### config.mk
export PLATFORM = asap7
export DESIGN_NAME = if_id_skid_buffer
export DESIGN_NICKNAME = d
export VERILOG_FILES = /design/src/rtl/if_id_skid_buffer.sv
export SDC_FILE = /design/constraint.sdc
export NUM_CORES = 1
export LEC_CHECK = 0
export ABC_AREA = 1
export BUFFER_PORTS_ARGS = -buffer_cell BUFx4_ASAP7_75t_R
export CORE_MARGIN = 1.2
export CORE_UTILIZATION = 50
export CORNER = TC
export DETAILED_ROUTE_END_ITERATION = 8
export GPL_TIMING_DRIVEN = 1
export PLACE_DENSITY_LB_ADDON = 0.12
export SLEW_MARGIN = 40
export SYNTH_ARGS = -nofsm -noshare
export SYNTH_HDL_FRONTEND = slang
export SYNTH_SLANG_ARGS = --single-unit
export TNS_END_PERCENT = 10
### constraint.sdc
# times in ps, capacitances in fF
create_clock -name clk -period 230 [get_ports clk]
set_input_delay 23 -clock clk [delete_from_list [all_inputs] [get_ports clk]]
set_output_delay 23 -clock clk [all_outputs]
set_load 1 [all_outputs]
### src/rtl/if_id_skid_buffer.sv
// ============================================================================
// Module   : if_id_skid_buffer
// Purpose  : 2-entry elastic IF->ID pipeline register with flush and opcode
//            extraction. Define IFID_STALL_COUNT_EN to add the stall_cycles
//            back-pressure counter output.
// Revision : 1.0 - initial release
// ============================================================================
`default_nettype none

module if_id_skid_buffer #(
    parameter int                 PC_W      = 64,
    parameter int                 INSTR_W   = 32,
    parameter logic [INSTR_W-1:0] NOP_INSTR = 32'h6000_0000
) (
    input  logic               clk,
    input  logic               rst,
    input  logic               in_valid,
    output logic               in_ready,
    input  logic [PC_W-1:0]    in_pc,
    input  logic [INSTR_W-1:0] in_instr,
    input  logic               flush,
    output logic               out_valid,
    input  logic               out_ready,
    output logic [PC_W-1:0]    out_pc,
    output logic [INSTR_W-1:0] out_instr,
`ifdef IFID_STALL_COUNT_EN
    output logic [31:0]        stall_cycles,
`endif
    output logic [5:0]         out_opcode
);

    logic [PC_W-1:0]    slot_pc_q    [2];
    logic [PC_W-1:0]    slot_pc_d    [2];
    logic [INSTR_W-1:0] slot_instr_q [2];
    logic [INSTR_W-1:0] slot_instr_d [2];
    logic               wr_ptr_q, wr_ptr_d;
    logic               rd_ptr_q, rd_ptr_d;
    logic [1:0]         count_q,  count_d;
    logic               w_push;
    logic               w_pop;

    // Outputs depend only on registered state, so there is no in->out bypass.
    assign in_ready   = (count_q != 2'd2) & ~rst;
    assign out_valid  = (count_q != 2'd0);
    assign out_pc     = out_valid ? slot_pc_q[rd_ptr_q]    : '0;
    assign out_instr  = out_valid ? slot_instr_q[rd_ptr_q] : NOP_INSTR;
    assign out_opcode = out_instr[31:26];

    assign w_push = in_valid & in_ready;
    assign w_pop  = out_valid & out_ready;

    always_comb begin
        count_d      = count_q;
        wr_ptr_d     = wr_ptr_q;
        rd_ptr_d     = rd_ptr_q;
        slot_pc_d    = slot_pc_q;
        slot_instr_d = slot_instr_q;
        if (flush) begin
            count_d  = 2'd0;
            wr_ptr_d = 1'b0;
            rd_ptr_d = 1'b0;
        end else begin
            if (w_push) begin
                slot_pc_d[wr_ptr_q]    = in_pc;
                slot_instr_d[wr_ptr_q] = in_instr;
                wr_ptr_d               = ~wr_ptr_q;
            end
            if (w_pop) begin
                rd_ptr_d = ~rd_ptr_q;
            end
            case ({w_push, w_pop})
                2'b10:   count_d = count_q + 2'd1;
                2'b01:   count_d = count_q - 2'd1;
                default: count_d = count_q;
            endcase
        end
    end

    always_ff @(posedge clk or posedge rst) begin
        if (rst) begin
            count_q  <= 2'd0;
            wr_ptr_q <= 1'b0;
            rd_ptr_q <= 1'b0;
        end else begin
            count_q  <= count_d;
            wr_ptr_q <= wr_ptr_d;
            rd_ptr_q <= rd_ptr_d;
        end
    end

    // Slot payload is never observed while count is 0, so it needs no reset.
    always_ff @(posedge clk) begin
        slot_pc_q    <= slot_pc_d;
        slot_instr_q <= slot_instr_d;
    end

`ifdef IFID_STALL_COUNT_EN
    logic [31:0] stall_cycles_q, stall_cycles_d;

    always_comb begin
        stall_cycles_d = stall_cycles_q;
        if (out_valid && !out_ready && (stall_cycles_q != 32'hFFFF_FFFF)) begin
            stall_cycles_d = stall_cycles_q + 32'd1;
        end
    end

    always_ff @(posedge clk or posedge rst) begin
        if (rst) begin
            stall_cycles_q <= 32'd0;
        end else begin
            stall_cycles_q <= stall_cycles_d;
        end
    end

    assign stall_cycles = stall_cycles_q;
`endif

endmodule

`default_nettype wire
-- Word-level counts from Yosys, hierarchy flattened
Cells that the tools add are included.
- bits in registers: 196
- input port bits: 101
- output and inout bits: 104
- word-level logic and storage cells: 50
- add/subtract/negate cells: 2
- $lt $le $gt $ge: 3
- equality and inequality tests: 3
- mux-type cells: 20
- bitwise operators: 9
- reduce and logical (&&, ||, !) cells: 6
- operators with widths (kind ; count):
    64-bit two-way mux ; 5
    32-bit two-way mux ; 5
    128-bit bitwise mux ; 1
    64-bit bitwise mux ; 1
    64-bit demux with 1-bit select ; 1
    32-bit demux with 1-bit select ; 1
    2-bit nonzero test ; 3
    2-bit >= comparator (second input constant) ; 2
    1-bit two-way mux ; 4
    1-bit NOT ; 4
    1-bit NOT with 2-bit output ; 2
    2-bit case mux with 2 select lines ; 1
    1-bit bitwise AND ; 3
    3-bit nonzero test ; 1
    2-bit by 1-bit adder with 2-bit output (second input constant) ; 1
    2-bit by 1-bit == test with 1-bit output (second input constant) ; 1
    2-bit == test (second input constant) ; 1
    2-bit by 1-bit less-than comparator with 1-bit output (second input constant) ; 1
    2-bit two-way mux ; 1
    2-bit != test (second input constant) ; 1
    2-bit AND reduction ; 1
    2-bit by 1-bit subtractor with 2-bit output (second input constant) ; 1
    1-bit logical AND ; 1

-- Depth between registers and ports, before layout
Gate-level depths: netlist of the first run.
- word-level depth: 6
- mapped depth: 8
- gate-level depth less buffers: 6

-- Worst setup path after synthesis of the first run
No wires, ideal clock.
- path type: register to output
- start: register rd_ptr_q
- end: output out_opcode[0]
- data arrival time: 238.6 ps
- required time: 207.0 ps
- slack: -31.6 ps
- stages on the path, launching flop included: 8
- cells stage by stage: DFFASRHQNx1 -> BUFx2 -> INVx1 -> BUFx2 -> BUFx2 -> AO21x1 -> AOI21x1 -> BUFx2
- cells in the longest elaborated chain, start to end: 5
- RTL lines (what ; line ; text):
    start: declaration ; 37 ; logic rd_ptr_q, rd_ptr_d;
    start signal: assignment ; 87 ; rd_ptr_q <= rd_ptr_d;
    1-bit NOT with 2-bit output (implied by the code) ; 46 ; assign out_instr = out_valid ? slot_instr_q[rd_ptr_q] : NOP_INSTR;
    32-bit two-way mux (implied by the code) (3 in a row) ; 46 ;
    32-bit two-way mux ; 46 ;
    end: declaration ; 29 ; output logic [5:0] out_opcode
No other way between the ends. The select of a mux whose other input is x is not followed.

-- Worst setup path in the final report of the first run
- start: register count_q[1]
- end: output out_opcode[5]
- cells in the longest elaborated chain, start to end: 2
- RTL lines (what ; line ; text):
    start: declaration ; 38 ; logic [1:0] count_q, count_d;
    start signal: assignment ; 85 ; count_q <= count_d;
    2-bit nonzero test ; 44 ; assign out_valid = (count_q != 2'd0);
    32-bit two-way mux ; 46 ;
No other way between the ends.

==> results by group, run 1 <==
Die
  • Die H: ~18 um
  • Starting density of the core: 0.516
  • Die Area: about 330 um2
  • Core region area: 242 um2
  • Row cnt: 57
  • IO Count: 205
  • Die Wd: 18.2 um

Pwr
  • Share of total power in combinational logic: 0.454
  • Switching portion of total power: 0.314
  • Lkg Pwr: 170 nW
  • Clock share of power: 0.150
  • Cell-internal power: 3.71 mW
  • Sequential power share: 0.396
  • Tot Pwr: 5.40 mW
  • Pwr dens: ~30000 mW/mm2
  • Worst VDD drop: 10.8 mV
  • P_sw: 1.70 mW

Setup path
  • Flop2flop setup slack: -33 ps
  • Worst endpoint data arrival time: 295 ps
  • CP Capture Type: output port
  • WP data required: around 210 ps
  • Worst path bufs/invs: 2
  • Worst reg2reg startpoint: count_q[0]$_DFFE_PP0P_
  • CP Depth: 5
  • Crit path max fanout: 35
  • Max stage delay on crit path: between 60 and 70 ps
  • WS Path Type: register to output port
  • Family with the most delay on the worst path: flip-flops
  • CP endpoint: out_opcode[5]
  • Worst setup SP type: register
  • Worst R2R Path Depth: 9
  • Worst-path cell chain: AND2x4 -> BUFx12f -> AO21x1 -> AOI21x1 -> BUFx4
  • Slowest cell on crit path: DFFASRHQNx1
  • Reg-to-Reg End: slot_pc_q[37]$_DFFE_PP_
  • Setup crit start: count_q[1]$_DFFE_PP0P_

Layout
  • # nets final: ~1500
  • Layout fillers: 1119
  • Final design utilization: 0.742
  • P&R area growth vs syn: 43.9%
  • Cell area after layout: 179 um2
  • Diode count: 0
  • Post-route non-filler standard cell count: 1515
  • Share of cells above drive strength 1: 0.565

CTS
  • Htree depth: 4
  • Total CTS buffers: 17
  • Clk sinks: 196
  • CTS root buf: BUFx4
  • Clk slew on worst S/H paths: 20 ps
  • CTS tree: built
  • Maximum clock path buffer count: 2
  • Worst-Skew Late Latency: 85 ps

Routing
  • M4 routed WL: 246 um
  • DRT Pass-1 Iters: 4
  • Routed wire per std cell: 1.87 um
  • M3 wire length: 1.34 mm
  • Drt via density: between 6 and 7
  • DRT M2 WL: 1.13 mm
  • DR vias: 9812
  • ANT nets after route: 0
  • Total routed wirelength: 2.84 mm
  • DR DRC count: 0
  • Starting DRT DRC Count: approximately 110

Logic synthesis
  • Sequential area share after synthesis: 0.461
  • Cell Area, Synth: between 100 and 150 um2
  • Netlist cell types: 22
  • Yosys warning count: 1
  • Syn Area/Cell: 0.140 um2
  • Ys flop type: DFFHQNx1
  • Mapped Cells: a little under 900
  • FFs w/ async S/R, synth: 0.0204
  • Synth top area share: 0.449
  • Top cells by area, synth: DFFHQNx1 45%, OA21x2 16%, NAND2x1 14%
  • Synth cell count leaders: 200 x NAND2x1, 192 x DFFHQNx1, 192 x OA21x2
  • Seq cells post-synth: 196
  • Most common cell in the netlist: NAND2x1
  • Area leader, netlist: DFFHQNx1

Global route
  • Overflow after GRT: 0
  • First-pass GRT wire length: ~4.4 mm
  • Vias in the first global route: 9122
  • Largest net degree at the start of global routing: 38
  • Gr usage total: 0.100

Placed design
  • Dpl hpwl: between 1.5 and 2 mm
  • Cells after DPL: between 1000 and 1500
  • GPL Wtd Cong: 0.522
  • Setup WS pre-CTS: -20.3 ps
  • Cell area after placement: 149 um2
  • I/O Buffers: 204

STA
  • Fin crit period: 318 ps
  • Period utilization: 1.38
  • FMAX: 3140 MHz
  • Final setup violation count: 299
  • Max-slew headroom: 0.810
  • Worst Setup Slack, final: -88.3 ps
  • Worst-Margin Slew: 60.7 ps
  • Max Slew Vio Count: 0
  • Fin Clk Skew: 6.04 ps
  • Unrepaired setup endpoints after global routing: yes
  • Hold WS: 4.02 ps
  • Final Hold Vio Count: 0
  • Setup Total Neg Slack: -13307 ps

Min path
  • Hold depth: 4
  • Class of the worst hold path: input pin to register

Run status
  • Failing checks: setup timing
  • Status: finished with violations

Job
  • Max Cap Viol: 0
tightest hold or removal path, cell delays in order:
cell	delay, ps
BUFx2	15
BUFx4	24
BUFx2	20
OA21x2	23
power groups by stage:
stage / Combinational [mW] / Sequential, mW / Clock, mW
floorplan: 1.60 / 2.15 / 0
global placement: 2.24 / 2.18 / 0
detailed placement: 2.25 / 2.18 / 0
CTS: 2.40 / 2.14 / 0.817
global route: 2.57 / 2.17 / 0.847
finish: 2.45 / 2.14 / 0.810
metal layers:
layer  vias to the layer above  part of all wire  global-route usage
M7                           -                 0                   0
M6                           0                 0                   0
M5                           0             0.043              0.0300
M4                         125             0.087              0.0318
M3                         507              0.47               0.194
M2                        5200              0.40               0.234
M1                        3980                 -                   -
sequential cells by signal, indices dropped and copies added (netlist names):
name          flops
count_q           2
slot_instr_q     64
slot_pc_q       128
wr_ptr_q          1
rd_ptr_q          1
cells by family after synthesis:
| logic type | count (synthesis) | share of synthesized area |
|---|---|---|
| AO/OA/AOI/OAI | 389 | 0.319 |
| AND/OR/NAND/NOR | 216 | 0.154 |
| flip-flops | 196 | 0.461 |
| buffers and inverters | 91 | 0.0643 |
| XOR/XNOR | 1 | 0.00129 |
| other | 1 | 0.000351 |
cells in the final DEF (no fill, tap or decap), drive strengths merged:
cell type,instances
NAND3,2
OAI21,4
AND3,1
AND2,2
AO21,95
NAND2,202
DFFASRHQN,4
NOR2,7
BUF,573
AOI21,98
TIEHI,4
DFFHQN,192
OR3,2
XNOR2,1
INV,20
CKINVDC,2
OA21,192
area by class of cell:
type                    count  area [um2]  share of cell area
inverters                  10       0.642             0.00357
repair buffers            553        52.6               0.293
tie cells                   4       0.175            0.000975
well taps                 114        3.32              0.0185
clock buffers              20        3.99              0.0223
flip-flops and latches    196        57.5               0.320
multi-input cells         606        59.4               0.331
repair inverters            1       0.146            0.000812
clock inverters            11        1.68             0.00934
worst min path at each step:
stage                startpoint                          to  slack (ps)
floorplan                   rst      count_q[0]$_DFFE_PP0P_           8
global placement            rst        rd_ptr_q$_DFFE_PP0P_          51
detailed placement          rst        wr_ptr_q$_DFFE_PP0P_          51
CTS                   in_pc[59]    slot_pc_q[123]$_DFFE_PP_        0.01
global route        in_instr[7]  slot_instr_q[39]$_DFFE_PP_        0.01
finish                in_pc[29]     slot_pc_q[93]$_DFFE_PP_           4
repair_timing:
| action | CTS | global route |
|---|---|---|
| hold endpoints to repair | 200 | 104 |
| setup buffers | 3 | 0 |
| endpoints found under the setup margin | 294 | 300 |
| gates cloned | 5 | 0 |
| gates resized for setup | 54 | 63 |
| hold buffers | 225 | 57 |
| pin swaps | 4 | 8 |
Power figures use the tool's default switching activity.
==> inputs of run 2 (changes only) <==
--- a/config.mk
+++ b/config.mk
@@ -13,6 +13,7 @@
 export DETAILED_ROUTE_END_ITERATION = 8
 export GPL_TIMING_DRIVEN = 1
 export PLACE_DENSITY_LB_ADDON = 0.12
+export RECOVER_POWER = 100
 export SLEW_MARGIN = 40
 export SYNTH_ARGS = -nofsm -noshare
 export SYNTH_HDL_FRONTEND = slang
==> run 2 against run 1 <==
  * The run still ends with setup timing unresolved
  * Setup slack got worse by 0.84 ps
  * Die area unchanged
  * Via count increased by 0.10%
  * Largest cell class unchanged
  * Non-clock buffer count unchanged
  * Hold slack about the same
  * Register-to-register slack about the same
  * Clock-buffer cell count unchanged
  * Sequential share of layout area about the same
  * Wire length about the same
  * Largest power group unchanged
==> results by group, run 2 (same netlist as run 1, synthesis figures left out) <==
Die
  • Die Wd: approximately 18 um
  • Core region area: approximately 240 um2
  • Die Area: 331 um2
  • Die H: 18.2 um
  • Starting density of the core: 0.516
  • IO Count: around 200
  • Row cnt: 57

Routing
  • Drt via density: 6.48
  • ANT nets after route: 0
  • Routed wire per std cell: between 1.5 and 2 um
  • DRT Pass-1 Iters: 4
  • Starting DRT DRC Count: between 100 and 150
  • DR DRC count: 0
  • Total routed wirelength: 2.84 mm
  • DR vias: about 10000

STA
  • Unrepaired setup endpoints after global routing: yes
  • Fin crit period: around 320 ps
  • Setup Total Neg Slack: -13359 ps
  • Fin Clk Skew: 6.04 ps
  • Worst-Margin Slew: 60.7 ps
  • Worst Setup Slack, final: -89.1 ps
  • Final Hold Vio Count: 0
  • Final setup violation count: approximately 300
  • Max-slew headroom: 0.810
  • Period utilization: 1.39
  • FMAX: 3130 MHz
  • Max Slew Vio Count: 0

Setup path
  • Worst setup SP type: register
  • Crit path max fanout: 35
  • WS Path Type: register to output port
  • Worst endpoint data arrival time: 296 ps
  • CP Capture Type: output port
  • WP data required: 207 ps

Global route
  • Largest net degree at the start of global routing: 38
  • First-pass GRT wire length: approximately 4.4 mm
  • Vias in the first global route: 9122
  • Overflow after GRT: 0
  • Gr usage total: 0.100

Placed design
  • GPL Wtd Cong: approximately 0.52
  • Cells after DPL: 1194
  • Dpl hpwl: 1.79 mm
  • I/O Buffers: 204
  • Setup WS pre-CTS: -20.3 ps

Layout
  • Final design utilization: 0.742
  • # nets final: 1490
  • Post-route non-filler standard cell count: ~1500
  • Most frequent cells in the layout: 284 x BUFx2, 200 x NAND2x1, 192 x OA21x2, 192 x DFFHQNx1, 140 x BUFx4
  • Max reg flops: 128
  • Biggest regs: slot_pc_q x128, slot_instr_q x64, count_q x2
  • Share of cells above drive strength 1: 0.564
  • P&R area growth vs syn: 43.8%
  • Largest Register: slot_pc_q
  • Commonest non-fill, non-tap cell in the layout: BUFx2
  • Diode count: 0

CTS
  • CTS root buf: BUFx4
  • Total CTS buffers: 17
  • CTS tree: built
  • Clk sinks: 196
  • Worst-Skew Late Latency: 85 ps
  • Maximum clock path buffer count: 2
  • Clk slew on worst S/H paths: 20 ps
  • Htree depth: 4

Run status
  • Failing checks: setup timing
  • Status: finished with violations

Min path
  • Class of the worst hold path: input pin to register

Pwr
  • Pwr dens: roughly 30000 mW/mm2
  • Lkg Pwr: 170 nW
  • Tot Pwr: 5.41 mW
  • Worst VDD drop: 10.8 mV

Job
  • Max Cap Viol: 0
==> run 2: cell count changes in the layout (fill, tap and decap cells not counted) <==
| cell | before | now |
|---|---|---|
| BUFx2 | 283 | 284 |
| INVx1 | 4 | 5 |
| INVx2 | 3 | 2 |
| BUFx3 | 16 | 15 |
==> run 2: final timing paths <==
| check | start | endpoint | slack, ps | cells past startpoint |
|---|---|---|---|---|
| min in group asynchronous | rst | rd_ptr_q$_DFFE_PP0P_ | 19 | 6 |
| hold reg to reg | slot_pc_q[50]$_DFFE_PP_ | slot_pc_q[50]$_DFFE_PP_ | 65 | 2 |
| setup / recovery | count_q[1]$_DFFE_PP0P_ | out_opcode[5] | -89 | 5 |
| max in group asynchronous | rst | count_q[1]$_DFFE_PP0P_ | 183 | 6 |
| hold / removal | in_pc[29] | slot_pc_q[93]$_DFFE_PP_ | 4 | 4 |
| setup reg to reg | count_q[0]$_DFFE_PP0P_ | slot_pc_q[37]$_DFFE_PP_ | -34 | 9 |
==> run 2: area by class of cell <==
cell class	instances	area [um2]
clock inverter	11	1.68
timing repair inverter	1	0.146
tie	4	0.175
sequential	196	57.5
inverter	10	0.627
fill	1121	62.4
timing repair buffer	553	52.6
multi-input combinational	606	59.4
clock buffer	20	3.99
tap	114	3.32
==> run 2: where the power goes <==
group	internal, mW	switching, mW
combinational	1.50	0.948
sequential	1.81	0.336
clock	0.395	0.415
total	3.71	1.70
==> run 2: through the flow <==
step                      cell area (um2)  hold WS, ps
after floorplan                       127         7.66
after global placement                149         51.3
after detailed placement              149         51.5
after CTS                             174       0.0121
after global routing                  179       0.0118
final                                 179         4.03
==> run 2: routing by layer <==
metal,wire length [um],global-route usage,vias up
M5,123,0.0300,0
M3,1340,0.194,511
M4,246,0.0318,125
M2,1130,0.234,5206
M1,-,-,3980
M7,0,0,-
M6,0,0,0
==> run 2: what timing repair did <==
| item | in CTS | in global routing |
|---|---|---|
| gates resized for setup | 54 | 63 |
| cloned | 5 | 0 |
| setup endpoints to repair | 294 | 300 |
| pin swaps | 4 | 8 |
| hold endpoints to repair | 200 | 104 |
| hold buffers | 225 | 57 |
| setup buffers | 3 | 0 |
==> run 2: worst max-delay path, stage by stage, from the launching register on <==
cell and delay [ps]:
DFFASRHQNx1 65, AND2x4 32, BUFx12f 22, AO21x1 33, AOI21x1 17, BUFx4 28
==> inputs of run 3 (changes only) <==
--- a/config.mk
+++ b/config.mk
@@ -18,4 +18,4 @@
 export SYNTH_ARGS = -nofsm -noshare
 export SYNTH_HDL_FRONTEND = slang
 export SYNTH_SLANG_ARGS = --single-unit
-export TNS_END_PERCENT = 10
+export TNS_END_PERCENT = 1
==> run 3 against run 2 <==
  * The flow still finishes with violations (setup timing)
  * Sequential share of layout area did not move
  * Via count rose by 0.39%
  * Global-route usage did not move
  * Utilization did not move
  * Non-clock buffer count did not move
  * Wire length rose by 0.25%
  * Combinational power barely moved
==> results by group, run 3 (same netlist as run 1, synthesis figures left out) <==
Run status
  • Status: finished with violations
  • Failing checks: setup timing

STA
  • Max Slew Vio Count: 0
  • Max-slew headroom: 0.811
  • FMAX: 3150 MHz
  • Worst-Margin Slew: 60.6 ps
  • Worst Setup Slack, final: -87.3 ps
  • Setup Total Neg Slack: -13359 ps
  • Fin Clk Skew: between 6 and 7 ps
  • Period utilization: 1.38
  • Final setup violation count: between 200 and 300
  • Fin crit period: 317 ps
  • Final Hold Vio Count: 0
  • Unrepaired setup endpoints after global routing: yes

Routing
  • M3 wire length: approximately 1.3 mm
  • DRT M2 WL: between 1 and 1.5 mm
  • Starting DRT DRC Count: 130
  • DRT Pass-1 Iters: 4
  • Routed wire per std cell: 1.88 um
  • Total routed wirelength: 2.84 mm
  • M4 routed WL: between 200 and 250 um
  • DR DRC count: 0
  • Drt via density: 6.51
  • DR vias: just under 10000
  • ANT nets after route: 0

Placed design
  • GPL Wtd Cong: 0.522
  • Cell area after placement: 149 um2
  • Setup WS pre-CTS: -20.3 ps
  • I/O Buffers: 204
  • Dpl hpwl: 1.79 mm

Layout
  • Most frequent cells in the layout: 284 x BUFx2, 200 x NAND2x1, 192 x OA21x2, 192 x DFFHQNx1, 140 x BUFx4
  • Diode count: 0
  • P&R area growth vs syn: 43.8%
  • # nets final: ~1500
  • Commonest non-fill, non-tap cell in the layout: BUFx2
  • Max reg flops: between 100 and 150
  • Cell area after layout: 179 um2
  • Largest Register: slot_pc_q
  • Biggest regs: slot_pc_q x128, slot_instr_q x64, count_q x2
  • Share of cells above drive strength 1: 0.564
  • Layout fillers: 1121

CTS
  • Worst-Skew Late Latency: 85 ps
  • CTS tree: built
  • Htree depth: 4
  • Total CTS buffers: 17
  • Clk slew on worst S/H paths: 20 ps
  • Clk sinks: 196
  • CTS root buf: BUFx4
  • Maximum clock path buffer count: 2

Global route
  • First-pass GRT wire length: 4.35 mm
  • Largest net degree at the start of global routing: 38
  • Vias in the first global route: a little over 9000
  • Overflow after GRT: 0
  • Gr usage total: 0.100

Setup path
  • WS Path Type: register to output port
  • CP Capture Type: output port
  • Crit path max fanout: 35
  • Worst setup SP type: register
  • Worst endpoint data arrival time: 294 ps
  • WP data required: around 210 ps

Job
  • Max Cap Viol: 0

Die
  • Die H: 18.2 um
  • Row cnt: 57
  • IO Count: 205
  • Die Area: 331 um2
  • Die Wd: 18.2 um
  • Core region area: around 240 um2
  • Starting density of the core: 0.516

Pwr
  • Worst VDD drop: 10.9 mV
  • Lkg Pwr: 170 nW
  • Pwr dens: 30100 mW/mm2

Min path
  • Class of the worst hold path: input pin to register
[run 3: cell counts in the layout (fill, tap and decap cells not counted)]
Identical to the previous run, type by type.
[run 3: repair_timing]
item                       in CTS  in global routing
setup endpoints to repair     294                300
resized for setup              54                 63
gates cloned                    5                  0
hold endpoints to repair      200                104
hold buffers                  225                 57
pin swaps                       4                  8
setup buffers                   3                  0
[run 3: critical path, cell delays in order, from the launching register on]
cell	delay, ps
DFFASRHQNx1	65
AND2x4	32
BUFx12f	23
AO21x1	32
AOI21x1	17
BUFx4	28
[run 3: where the power goes]
part           internal, mW  switching, mW  total [mW]  leakage [nW]
registers              1.81          0.336        2.14          43.9
logic                  1.50          0.949        2.45           118
clock network         0.395          0.415       0.811          7.73
total                  3.71           1.70        5.41           170
[run 3: layer usage]
layer,vias up,GRT usage,share of wire
M1,3980,-,-
M6,0,0,0
M2,5243,0.234,0.40
M4,125,0.0318,0.087
M5,0,0.0300,0.043
M3,512,0.194,0.47
M7,-,0,0
[run 3: layout make-up]
cell class                 count  area, um2  share of cell area
clock buffer                  20       3.99              0.0223
clock inverter                11       1.68             0.00934
inverter                      10      0.627             0.00349
multi-input combinational    606       59.4               0.331
sequential                   196       57.5               0.320
tap                          114       3.32              0.0185
tie                            4      0.175            0.000975
timing repair buffer         553       52.6               0.293
timing repair inverter         1      0.146            0.000813
[run 3: path summary, 6_finish.rpt]
path / from / to / slack, ps / cells after the start
worst max-delay path: count_q[1]$_DFFE_PP0P_ / out_opcode[5] / -87 / 5
worst max register to register: count_q[0]$_DFFE_PP0P_ / slot_pc_q[37]$_DFFE_PP_ / -34 / 9
min in group asynchronous: rst / rd_ptr_q$_DFFE_PP0P_ / 19 / 6
max in group asynchronous: rst / count_q[1]$_DFFE_PP0P_ / 183 / 6
worst min-delay path: in_pc[29] / slot_pc_q[93]$_DFFE_PP_ / 4 / 4
worst min register to register: slot_pc_q[50]$_DFFE_PP_ / slot_pc_q[50]$_DFFE_PP_ / 65 / 2
[run 3: per-stage QoR]
| step | hold WS, ps | utilization | cells | total power [mW] |
|---|---|---|---|---|
| global route | 0.0118 | 0.742 | 1515 | 5.58 |
| finish | 4.12 | 0.742 | 1515 | 5.41 |
| floorplan | 7.66 | - | 897 | 3.75 |
| CTS | 0.0121 | 0.721 | 1458 | 5.36 |
| global placement | 51.3 | 0.616 | 1194 | 4.42 |
| detailed placement | 51.5 | 0.616 | 1194 | 4.43 |
